`src/rtl/debounce_pkg.sv`:
```
// Shared types and default constants for the push-button debouncer.
package debounce_pkg;

   // Debouncer FSM states. The accepted level is 1 in PRESSED and WAIT_RELEASE.
   typedef enum logic [1:0] {
      ST_IDLE         = 2'd0,
      ST_WAIT_PRESS   = 2'd1,
      ST_PRESSED      = 2'd2,
      ST_WAIT_RELEASE = 2'd3
   } state_t;

   // 10 ms of stability at 100 MHz, and a counter wide enough to hold it.
   localparam int unsigned STABLE_CYCLES_DEF = 1_000_000;
   localparam int unsigned CNT_W_DEF         = 20;

   // Debounced level implied by a state.
   function automatic logic state_level(input state_t s);
      return (s == ST_PRESSED) || (s == ST_WAIT_RELEASE);
   endfunction

endpackage

```
`src/rtl/sync_2ff.sv`:
```
// Two-flop synchronizer bringing the raw button level into the clk domain.
module sync_2ff (
   input  logic clk,
   input  logic reset,
   input  logic d,
   output logic q
);

   logic meta_q;
   logic sync_q;

   // Double registering; the first flop may go metastable, the second settles it.
   always_ff @(posedge clk or negedge reset) begin
      if (!reset) begin
         meta_q <= 1'b0;
         sync_q <= 1'b0;
      end else begin
         meta_q <= d;
         sync_q <= meta_q;
      end
   end

   assign q = sync_q;

endmodule

```
`src/rtl/debounce_pulse.sv`:
```
// Push-button debouncer: synchronizes btn_in, requires STABLE_CYCLES of a
// steady level before accepting it, and emits one-cycle press/release pulses
// plus a wrapping count of accepted presses.
module debounce_pulse
   import debounce_pkg::*;
#(
   parameter int unsigned STABLE_CYCLES = STABLE_CYCLES_DEF,
   parameter int unsigned CNT_W         = CNT_W_DEF
) (
   input  logic       clk,
   input  logic       reset,
   input  logic       btn_in,
   output logic       level_out,
   output logic       pulse_out,
   output logic       release_out,
   output logic [7:0] press_count
);

   // Terminal stability count: the level has held for STABLE_CYCLES edges.
   localparam logic [CNT_W-1:0] CNT_MAX = CNT_W'(STABLE_CYCLES - 1);

   logic             btn_s;
   state_t           state_q;
   logic [CNT_W-1:0] cnt_q;
   logic [CNT_W-1:0] cnt_d;
   logic             level_q;
   logic             pulse_q;
   logic             release_q;
   logic [7:0]       count_q;
   logic [7:0]       count_d;

   sync_2ff u_sync (
      .clk   (clk),
      .reset (reset),
      .d     (btn_in),
      .q     (btn_s)
   );

   // Incremented values; the press counter wraps naturally at 8 bits.
   assign cnt_d   = cnt_q + CNT_W'(1);
   assign count_d = count_q + 8'd1;

   // Debounce FSM with stability counter and registered outputs.
   always_ff @(posedge clk or negedge reset) begin
      if (!reset) begin
         state_q   <= ST_IDLE;
         cnt_q     <= '0;
         level_q   <= 1'b0;
         pulse_q   <= 1'b0;
         release_q <= 1'b0;
         count_q   <= '0;
      end else begin
         pulse_q   <= 1'b0;
         release_q <= 1'b0;
         case (state_q)
            ST_IDLE: begin
               cnt_q <= '0;
               if (btn_s) begin
                  state_q <= ST_WAIT_PRESS;
               end
            end
            ST_WAIT_PRESS: begin
               if (!btn_s) begin
                  // Bounce: level dropped before qualifying.
                  state_q <= ST_IDLE;
                  cnt_q   <= '0;
               end else if (cnt_q == CNT_MAX) begin
                  state_q <= ST_PRESSED;
                  cnt_q   <= '0;
                  level_q <= state_level(ST_PRESSED);
                  pulse_q <= 1'b1;
                  count_q <= count_d;
               end else begin
                  cnt_q <= cnt_d;
               end
            end
            ST_PRESSED: begin
               cnt_q <= '0;
               if (!btn_s) begin
                  state_q <= ST_WAIT_RELEASE;
               end
            end
            ST_WAIT_RELEASE: begin
               if (btn_s) begin
                  // Glitch low while held: stay pressed, no release.
                  state_q <= ST_PRESSED;
                  cnt_q   <= '0;
               end else if (cnt_q == CNT_MAX) begin
                  state_q   <= ST_IDLE;
                  cnt_q     <= '0;
                  level_q   <= state_level(ST_IDLE);
                  release_q <= 1'b1;
               end else begin
                  cnt_q <= cnt_d;
               end
            end
            default: begin
               state_q <= ST_IDLE;
               cnt_q   <= '0;
               level_q <= 1'b0;
            end
         endcase
      end
   end

   assign level_out   = level_q;
   assign pulse_out   = pulse_q;
   assign release_out = release_q;
   assign press_count = count_q;

endmodule

```
`config.mk`:
```
export PLATFORM = asap7
export DESIGN_NAME = debounce_pulse
export DESIGN_NICKNAME = d
export VERILOG_FILES = /design/src/rtl/debounce_pkg.sv /design/src/rtl/sync_2ff.sv /design/src/rtl/debounce_pulse.sv
export SDC_FILE = /design/constraint.sdc
export NUM_CORES = 1
export LEC_CHECK = 0
export BUFFER_PORTS_ARGS = -buffer_cell BUFx4_ASAP7_75t_R
export CAP_MARGIN = 20
export CELL_PAD_IN_SITES_DETAIL_PLACEMENT = 1
export CELL_PAD_IN_SITES_GLOBAL_PLACEMENT = 1
export CORE_UTILIZATION = 44
export CORNER = TC
export CTS_CLUSTER_SIZE = 28
export DETAILED_ROUTE_END_ITERATION = 6
export GPL_TIMING_DRIVEN = 0
export HOLD_SLACK_MARGIN = 15.0
export PLACE_DENSITY = 0.72
export REMOVE_ABC_BUFFERS = 1
export SLEW_MARGIN = 20
export SYNTH_ARGS = -nofsm -noshare
export SYNTH_HDL_FRONTEND = slang
export SYNTH_SLANG_ARGS = --single-unit
```
`constraint.sdc`:
```
# times in ps, capacitances in fF
create_clock -name clk -period 297 [get_ports clk]
set_input_delay 59.4 -clock clk [delete_from_list [all_inputs] [get_ports clk]]
set_output_delay 59.4 -clock clk [all_outputs]
set_load 0.5 [all_outputs]
```
==> flow_summary_export.csv, run 1 <==
group,metric,value,unit
timing,setup_viol,24,
floorplanning,die_h,9.531,µm
clock_tree,cts_root_buf,"BUFx2",
worst_hold_path,hold_class,"in -> async",
job,cap_violations,0,
timing,fin_skew,4.312,ps
clock_tree,cts_inserted_buffers,5,
finish,nets,232,
global_routing,gr-total-overflow,0,
timing,drv_slew,0,
critical_path,worstSetupPathType,"reg -> reg",
clock_tree,cts-htree-levels,2,
detailed_routing,via_per_inst,5.901,
detailed_routing,wirelength,457,µm
timing,worstMarginPinSlew,82.79,ps
timing,worst_slack,-16.66,ps
clock_tree,clk_pin_slew,29,ps
critical_path,end_kind,"flip-flop",
power,vdd_drop_max,0.001723,V
global_routing,grt_max_degree,36,
global_routing,grt_pass1_vias,1676,
detailed_routing,drtIter0Drc,19,
timing,hold_violations,0,
floorplanning,die_w,9.531,µm
critical_path,cp_max_fo,4,
power,p_total,0.1560,mW
detailed_routing,vias,1664,
detailed_routing,wl_per_cell,1.621,µm
status,status,"complete, but fails checks",
timing,fmax,3188,MHz
place,dp_slack,-83.06,ps
floorplanning,die_area,90.84,µm²
place,portBuffers,13,
clock_tree,clkLatencyLatePin,51,ps
synthesis,synth-seq-cells,35,
finish,drive_gt1_share,30.70,%
floorplanning,ioPinCount,14,
detailed_routing,first_pass_iters,3,
finish,diodes,0,
clock_tree,tritoncts,"done",
status,violations,"negative setup slack",
synthesis,syn_area_per_cell,0.1580,µm²
floorplanning,initial_core_util,45.95,%
power,cellLeakagePower,24.23,nW
power,power_density,4948,nW/µm²
critical_path,crit_path_start_kind,"flip-flop",
timing,period_share,105.6,%
place,dpl.hpwl,309.6,µm
global_routing,grt_pass1_wl,764,µm
floorplanning,rows,27,
synthesis,ys_seq_area_share,53.15,%
place,gp_congestion,0.5247,
timing,slew_headroom,74.13,%
critical_path,r2r_slack,-17,ps
synthesis,synth_warnings,1,
critical_path,crit_arrival,349,ps
timing,layout_min_cycle_time,313.7,ps
critical_path,cp_slowest_stage_delay,66,ps
synthesis,yosysUniqueCellTypes,22,
finish,syn_to_final_growth,26.29,%
finish,fillerInstances,399,
critical_path,crit_chain,"BUFx3 > OR5x1 > OR3x1 > OR4x1 > XOR2x2 > AND2x2",
global_routing,grtUsageTotal,6.580,%
detailed_routing,drc,0,
timing,rsz0062_at_grt,"yes",
detailed_routing,ant_nets,0,
synthesis,synthesis.area,24.96,µm²
critical_path,slowest_stage,"DFFASRHQNx1",
critical_path,cp.required,332,ps
floorplanning,core,54.33,µm²
synthesis,syn_inst,158,
clock_tree,cts.sinks,35,
clock_tree,clock_path_buffers,2,
-- what timing repair did --
item                                    CTS  global route
endpoints found under the setup margin   31             9
setup buffers                            15             3
gates cloned                              0             1
pin swaps                                11            12
resized for setup                         1             5
hold endpoints to repair                  1             0
hold buffers                              1             0
-- path summary, 6_finish.rpt --
check / endpoint / start / cells after the start
setup reg to reg: cnt_q[18] / cnt_q[0] / 6
max in group asynchronous: cnt_q[0] / reset / 1
hold / removal: press_count[7] / reset / 1
setup / recovery: cnt_q[18] / cnt_q[0] / 6
min in group clk: u_sync.meta_q / btn_in / 2
hold reg to reg: u_sync.q / u_sync.meta_q / 1
-- synthesized netlist by cell type --
cell type    instances  area, µm²
AND4x1               1     0.1021
INVx1               20     0.8748
XOR2x2               4     0.6415
AOI211x1             1     0.1750
OR2x2                8     0.6998
OA211x2              2     0.2333
XNOR2x2              8      1.283
AOI21x1              1     0.1166
OAI21x1              5     0.5832
OA21x2               1     0.1021
AND2x2               5     0.4374
OR5x1                4     0.4666
BUFx6f               3     0.4374
TIEHIx1              1    0.04374
NAND2x1             14      1.225
AND3x1              15      1.312
NOR3x1               2     0.3208
OR4x2                1     0.1166
NOR2x1               1    0.08748
OR3x1               15      1.312
OR4x1               11      1.123
DFFASRHQNx1         35      13.27
-- logic make-up after synthesis --
logic type	count (synthesis)	synth area share, %
AO/OA/AOI/OAI	10	4.848
AND/OR/NAND/NOR	77	28.86
XOR/XNOR	12	7.710
flip-flops	35	53.15
other	1	0.1752
buffers and inverters	23	5.257
-- critical path: cells and delay by family, from the launching register on --
kind	cells	cell delay, ps
xor gates and xnor gates	1	39
DFF	1	66
buffers and inverters	1	24
and+or+nand+nor	4	168
-- cell usage in the layout, fill, tap and decap left out, drive strengths merged, types with 2 or more instances in the layout --
master	count
BUF	39
DFFASRHQN	35
TIEHI	35
INV	20
AND3	15
OR3	15
NAND2	14
OR4	12
XNOR2	8
OR2	8
AND2	5
OAI21	5
OR5	4
XOR2	4
OA211	2
NOR3	2
-- registers in the layout, indices dropped and copies added (netlist names) --
signal / count
cnt_q: 20
level_out: 1
press_count: 8
pulse_out: 1
release_out: 1
state_q: 2
u_sync.meta_q: 1
u_sync.q: 1
-- report_power, final --
| part | total [mW] | internal (mW) | switching (mW) |
|---|---|---|---|
| Combinational | 0.0140 | 0.00459 | 0.00935 |
| Clock | 0.0625 | 0.0206 | 0.0419 |
| Sequential | 0.0795 | 0.0788 | 0.000749 |
| Total | 0.156 | 0.104 | 0.0520 |
-- layer usage --
metal	track usage, %	routed length [µm]	vias to the layer above
M7	0	0	-
M6	0	0	0
M5	1.440	5	0
M4	2.480	30	9
M3	14.18	249	59
M2	13.79	172	960
M1	-	-	636
-- through the flow --
stage	instance area, µm²	instances	TNS [ps]	hold slack (ps)	util [%]
6_report	31.52	282	-130.4	17.10	58.02
4_1_cts	30.87	278	-35.89	19.22	56.82
5_1_grt	31.52	282	-323.0	16.81	58.02
3_3_place_gp	28.91	256	-1312	46.73	53.22
3_5_place_dp	28.91	256	-1442	47.55	53.22
2_1_floorplan	26.01	189	-688.3	38.24	-
-- cell type report --
class / instances / area (µm²) / share of cell area (%)
multi-input cells: 99 / 10.57 / 33.53
inverters: 20 / 0.8748 / 2.775
flip-flops and latches: 35 / 13.27 / 42.09
well taps: 54 / 1.575 / 4.995
repair buffers: 33 / 3.266 / 10.36
tie cells: 35 / 1.531 / 4.857
clock buffers: 6 / 0.4374 / 1.388
Note: power is estimated with default switching activity, not from simulation.
==> inputs of run 2 (changes only) <==
--- a/config.mk
+++ b/config.mk
@@ -9,8 +9,10 @@
 export CAP_MARGIN = 20
 export CELL_PAD_IN_SITES_DETAIL_PLACEMENT = 1
 export CELL_PAD_IN_SITES_GLOBAL_PLACEMENT = 1
+export CORE_ASPECT_RATIO = 1.75
 export CORE_UTILIZATION = 44
 export CORNER = TC
+export CTS_BUF_LIST = BUFx4_ASAP7_75t_R BUFx8_ASAP7_75t_R BUFx16f_ASAP7_75t_R
 export CTS_CLUSTER_SIZE = 28
 export DETAILED_ROUTE_END_ITERATION = 6
 export GPL_TIMING_DRIVEN = 0
==> run 2 against run 1 <==
Against the previous run: the run still ends with negative setup slack unresolved; critical endpoint unchanged; critical path type unchanged; combinational power down 4%; sequential share of layout area down 0.46 points; first-iteration DRC count increased by 26%; largest power group is now the clock network.
==> flow_summary_export.csv, run 2 (same netlist as run 1, synthesis figures left out) <==
group,metric,value,unit
status,status,"complete, but fails checks",
status,violations,"negative setup slack",
timing,fmax,3137,MHz
critical_path,end_kind,"flip-flop",
power,power_density,5634,nW/µm²
power,swShare,34.19,%
detailed_routing,wirelength,463,µm
finish,diodes,0,
finish,drive_gt1_share,30.26,%
timing,worstMarginPinSlew,89.44,ps
timing,rsz0062_at_grt,"yes",
global_routing,gr-total-overflow,0,
clock_tree,clock_path_buffers,2,
timing,period_share,107.3,%
finish,nets,230,
power,p_int,0.1181,mW
clock_tree,clk_pin_slew,23,ps
place,dpl.hpwl,320,µm
timing,drv_slew,0,
detailed_routing,via_per_inst,5.513,
critical_path,slowest_stage,"DFFASRHQNx1",
power,p_total,0.1796,mW
global_routing,grt_pass1_wl,771,µm
timing,fin_skew,3.656,ps
timing,setup_viol,24,
place,dpl_cell_area,29.44,µm²
finish,top_register,"cnt_q",
detailed_routing,ant_nets,0,
floorplanning,core,54.59,µm²
finish,largest_reg_flops,20,
clock_tree,cts_inserted_buffers,5,
power,pwr-share-seq,44.4,%
timing,slew_headroom,72.05,%
critical_path,r2r_slack,-22,ps
place,gp_congestion,0.4927,
detailed_routing,first_pass_iters,3,
timing,whs,26.26,ps
detailed_routing,vias,1654,
clock_tree,cts.sinks,35,
finish,final_cell_mix,"35 x DFFASRHQNx1, 35 x TIEHIx1, 20 x INVx1",
finish,fillerInstances,400,
floorplanning,ioPinCount,14,
power,pwr-share-comb,7.5,%
job,cap_violations,0,
power,power.clock.fraction,48.1,%
critical_path,cp_max_fo,5,
floorplanning,initial_core_util,45.73,%
detailed_routing,wl_per_cell,1.543,µm
worst_hold_path,hold_class,"in -> reg",
critical_path,cp_slowest_stage_delay,65,ps
global_routing,grt_pass1_vias,1667,
timing,hold_violations,0,
critical_path,crit_chain,"BUFx3 > OR5x1 > OR3x1 > OR4x1 > XOR2x2 > AND2x2",
timing,worst_slack,-21.82,ps
finish,multi_input_area,10.45,µm²
floorplanning,die_area,92.03,µm²
timing,layout_min_cycle_time,318.8,ps
finish,ff_latch_area,13.27,µm²
finish,syn_to_final_growth,27.69,%
global_routing,grtUsageTotal,6.650,%
detailed_routing,drtIter0Drc,24,
finish,design_area,31.87,µm²
clock_tree,cts_root_buf,"BUFx4",
critical_path,crit_path_start_kind,"flip-flop",
power,vdd_drop_max,0.003491,V
floorplanning,die_h,11.96,µm
global_routing,grt_max_degree,36,
place,portBuffers,13,
clock_tree,cts-htree-levels,2,
power,netSwitchingPower,0.06140,mW
floorplanning,die_w,7.693,µm
detailed_routing,drc,0,
power,cellLeakagePower,23.58,nW
critical_path,crit_arrival,358,ps
critical_path,worstSetupPathType,"reg -> reg",
clock_tree,tritoncts,"done",
clock_tree,clkLatencyLatePin,56,ps
floorplanning,rows,36,
critical_path,cp.required,337,ps
==> run 2: cell types whose count changed in the layout (fill, tap and decap cells not counted), sizes merged <==
cell  delta
OR3      +1
INV      +3
BUF      -4
==> run 2: critical path: cells and delay by family (launching register included) <==
| kind | cells | cell delay, ps |
|---|---|---|
| AND/OR/NAND/NOR | 4 | 172 |
| flip-flops | 1 | 65 |
| XOR/XNOR | 1 | 38 |
| buffers and inverters | 1 | 25 |
==> run 2: repair_timing <==
| item | CTS | global route |
|---|---|---|
| resized for setup | 2 | 0 |
| pin swaps | 11 | 11 |
| setup buffers | 13 | 2 |
| setup endpoints to repair | 30 | 10 |
| cloned | 1 | 0 |
| endpoints found under the hold margin | 1 | 4 |
| hold buffers | 1 | 1 |
==> run 2: metal layers <==
layer | global-route usage (%) | vias up | wire length [µm]
M5 | 2.831 | 0 | 15
M6 | 0 | 0 | 0
M4 | 1.584 | 13 | 19
M1 | - | 637 | -
M7 | 0 | - | 0
M3 | 15.49 | 50 | 270
M2 | 12.09 | 954 | 157
==> run 2: power by group through the flow <==
| stage | Clock [mW] | Sequential [mW] | Combinational [mW] |
|---|---|---|---|
| after floorplan | 0 | 0.0826 | 0.00649 |
| after global placement | 0 | 0.0827 | 0.0102 |
| after detailed placement | 0 | 0.0828 | 0.0103 |
| after CTS | 0.0879 | 0.0797 | 0.0132 |
| after global routing | 0.0923 | 0.0797 | 0.0144 |
| final | 0.0863 | 0.0797 | 0.0135 |
==> run 2: stage by stage <==
| stage | utilization, % | setup slack [ps] | setup TNS, ps | std cells |
|---|---|---|---|---|
| after floorplan | - | -51.15 | -688.3 | 189 |
| after global placement | 53.93 | -81.95 | -1412 | 274 |
| after detailed placement | 53.93 | -83.66 | -1474 | 274 |
| after CTS | 57.93 | -20.81 | -42.08 | 297 |
| after global routing | 58.39 | -28.63 | -315.2 | 300 |
| final | 58.39 | -21.82 | -164.5 | 300 |
==> run 2: worst paths after layout <==
check,startpoint,end,depth (start not counted)
worst min-delay path,btn_in,u_sync.meta_q,2
worst min register to register,u_sync.meta_q,u_sync.q,1
max in group asynchronous,reset,cnt_q[12],2
worst max-delay path,cnt_q[2],cnt_q[18],6
worst max register to register,cnt_q[2],cnt_q[18],6
min in group asynchronous,reset,press_count[7],2
==> run 2: area by class of cell <==
cell class | instances | area share, %
Multi-Input combinational cell | 100 | 32.80
Tie cell | 35 | 4.803
Clock buffer | 5 | 1.601
Inverter | 20 | 2.745
Tap cell | 72 | 6.587
Clock inverter | 3 | 0.7319
Sequential cell | 35 | 41.63
Timing Repair Buffer | 30 | 9.103
==> inputs of run 3 (changes only) <==
--- a/config.mk
+++ b/config.mk
@@ -5,19 +5,20 @@
 export SDC_FILE = /design/constraint.sdc
 export NUM_CORES = 1
 export LEC_CHECK = 0
+export ABC_AREA = 1
 export BUFFER_PORTS_ARGS = -buffer_cell BUFx4_ASAP7_75t_R
 export CAP_MARGIN = 20
 export CELL_PAD_IN_SITES_DETAIL_PLACEMENT = 1
 export CELL_PAD_IN_SITES_GLOBAL_PLACEMENT = 1
 export CORE_ASPECT_RATIO = 1.75
-export CORE_UTILIZATION = 44
+export CORE_UTILIZATION = 45
 export CORNER = TC
 export CTS_BUF_LIST = BUFx4_ASAP7_75t_R BUFx8_ASAP7_75t_R BUFx16f_ASAP7_75t_R
 export CTS_CLUSTER_SIZE = 28
 export DETAILED_ROUTE_END_ITERATION = 6
 export GPL_TIMING_DRIVEN = 0
 export HOLD_SLACK_MARGIN = 15.0
-export PLACE_DENSITY = 0.72
+export PLACE_DENSITY = 0.74
 export REMOVE_ABC_BUFFERS = 1
 export SLEW_MARGIN = 20
 export SYNTH_ARGS = -nofsm -noshare
==> run 3 against run 2 <==
Against the previous run: the run now ends clean; clock power up 1%; fmax up 14%; utilization down 5.4 points; total power up 1.6%; flip-flop and latch count unchanged.
==> flow_summary_export.csv, run 3 <==
group,metric,value,unit
timing,period_share,93.82,%
timing,fmax,3589,MHz
clock_tree,clkLatencyLatePin,55,ps
synthesis,synth.top_cell.area_share,37.53,%
place,dp_slack,-21.10,ps
finish,final_common_cell,"NAND2x1",
synthesis,synthesis.area,35.36,µm²
clock_tree,clock_path_buffers,2,
synthesis,async_flop_share,100.0,%
place,portBuffers,13,
global_routing,gr-total-overflow,0,
clock_tree,clk_pin_slew,20,ps
timing,whs,29.27,ps
finish,utilization,53.02,%
worst_hold_path,hold_class,"in -> reg",
place,dp_cells,379,
finish,design_area,40.88,µm²
finish,top_register,"cnt_q",
power,vdd_drop_max,0.001759,V
clock_tree,cts.sinks,35,
synthesis,syn_inst,252,
critical_path,crit_arrival,315,ps
floorplanning,ioPinCount,14,
global_routing,grt_pass1_vias,2077,
detailed_routing,ant_nets,0,
floorplanning,rows,43,
synthesis,ys.flop_type,"DFFASRHQNx1",
critical_path,r2r_start,"cnt_q[17]",
worst_hold_path,hp-start,"btn_in",
critical_path,crit_path_start_kind,"flip-flop",
finish,nets,309,
global_routing,grt_pass1_wl,983,µm
status,status,"completed",
floorplanning,initial_core_util,45.85,%
critical_path,cp_max_fo,10,
finish,syn_to_final_growth,15.63,%
place,dpl_cell_area,39.63,µm²
floorplanning,die_w,8.700,µm
place,dpl.hpwl,463,µm
detailed_routing,wirelength,600,µm
job,cap_violations,0,
timing,setup_viol,0,
synthesis,synth_warnings,1,
power,power_density,4463,nW/µm²
synthesis,yosys.area.top_type,"DFFASRHQNx1",
floorplanning,die_h,13.73,µm
power,cellLeakagePower,28.77,nW
critical_path,crit_path_start,"cnt_q[17]",
place,gp_congestion,0.5232,
clock_tree,cts_inserted_buffers,5,
critical_path,worstSetupPathType,"reg -> reg",
finish,final_cell_mix,"43 x NAND2x1, 37 x INVx1, 35 x DFFASRHQNx1, 35 x TIEHIx1, 32 x NOR2x1",
finish,diodes,0,
timing,slew_headroom,65.19,%
timing,worst_slack,18.36,ps
synthesis,ys_seq_area_share,37.53,%
detailed_routing,wl_per_cell,1.531,µm
floorplanning,core,77.11,µm²
global_routing,grt_max_degree,36,
timing,worstMarginPinSlew,111.4,ps
global_routing,grtUsageTotal,6.669,%
critical_path,cp.required,333,ps
clock_tree,tritoncts,"done",
synthesis,yosys-top-cells-area,"DFFASRHQNx1 38%, NAND2x1 11%, NOR2x1 7.9%",
synthesis,post-synth-top-count-cell,"NAND2x1",
timing,rsz0062_at_grt,"no",
detailed_routing,vias,2091,
timing,hold_violations,0,
synthesis,syn_area_per_cell,0.1403,µm²
detailed_routing,via_per_inst,5.334,
finish,drive_gt1_share,25.49,%
clock_tree,cts-htree-levels,2,
timing,tns,0,ps
detailed_routing,drtIter0Drc,18,
timing,fin_skew,3.398,ps
floorplanning,die_area,119.4,µm²
finish,largest_reg_flops,20,
critical_path,end_kind,"flip-flop",
detailed_routing,first_pass_iters,3,
clock_tree,cts_root_buf,"BUFx4",
power,p_total,0.1825,mW
synthesis,synth-seq-cells,35,
synthesis,ys_top_cells_by_count,"43 x NAND2x1, 37 x INVx1, 35 x DFFASRHQNx1",
finish,fin_cells,392,
detailed_routing,drc,0,
timing,layout_min_cycle_time,278.6,ps
timing,drv_slew,0,
synthesis,yosysUniqueCellTypes,30,
run 3: changes by cell type in the layout (fill, tap and decap cells not counted), sizes merged, moves of 6 or more:
cell   before  now
OR3        16    9
NOR2        1   47
OR2         8    1
INV        23   43
NAND2      14   51
OAI21       5   11
BUF        35   24
XOR2        4   15
AND3       15    6
AOI21       1    8
OR4        12    1
run 3: kinds of logic after synthesis:
family	Yosys count	share of synthesized area, %
simple gates	127	37.81
buf+inv	48	8.825
flops	35	37.53
compound gates	22	7.052
xor+xnor	19	8.660
other cells	1	0.1237
run 3: report_power, final:
part	internal, mW	switching (mW)	total [mW]
sequential	0.0791	0.00121	0.0803
combinational	0.00288	0.0117	0.0147
clock	0.0425	0.0450	0.0875
total	0.125	0.0579	0.182
run 3: layer usage:
metal	part of all wire [%]	up-vias	wire length [µm]	GRT usage, %
M1	-	828	-	-
M2	31	1200	188	11.13
M3	63	49	377	16.63
M4	3.3	14	20	1.510
M5	2.3	0	14	2.454
M6	0	0	0	0
M7	0	-	0	0
run 3: final timing paths:
kind	endpoint	slack (ps)	cells past startpoint
setup / recovery	cnt_q[9]	18	7
hold / removal	u_sync.meta_q	29	2
setup reg to reg	cnt_q[9]	18	7
hold reg to reg	u_sync.q	47	1
max in group asynchronous	cnt_q[19]	237	2
min in group asynchronous	release_out	31	2
run 3: layout make-up:
cell class / count / area [µm²]
Timing Repair Buffer: 18 / 1.735
Inverter: 42 / 2.070
Multi-Input combinational cell: 169 / 19.03
Clock buffer: 6 / 0.6853
Tap cell: 86 / 2.508
Sequential cell: 35 / 13.27
Clock inverter: 1 / 0.05832
Fill cell: 550 / 36.23
Tie cell: 35 / 1.531
run 3: repair_timing:
item	in CTS	in global routing
hold endpoints to repair	1	1
gates resized for setup	1	0
hold buffers	1	1
setup buffers	0	3
gates cloned	1	0
setup endpoints to repair	20	5
run 3: critical path, cell delays in order (launching register included):
cell and delay, ps:
DFFASRHQNx1 85, INVx3 19, NAND2x2 17, NOR2x1 15, NAND2x1 14, NOR2x1 21
AO21x2 67, NOR2x2 18
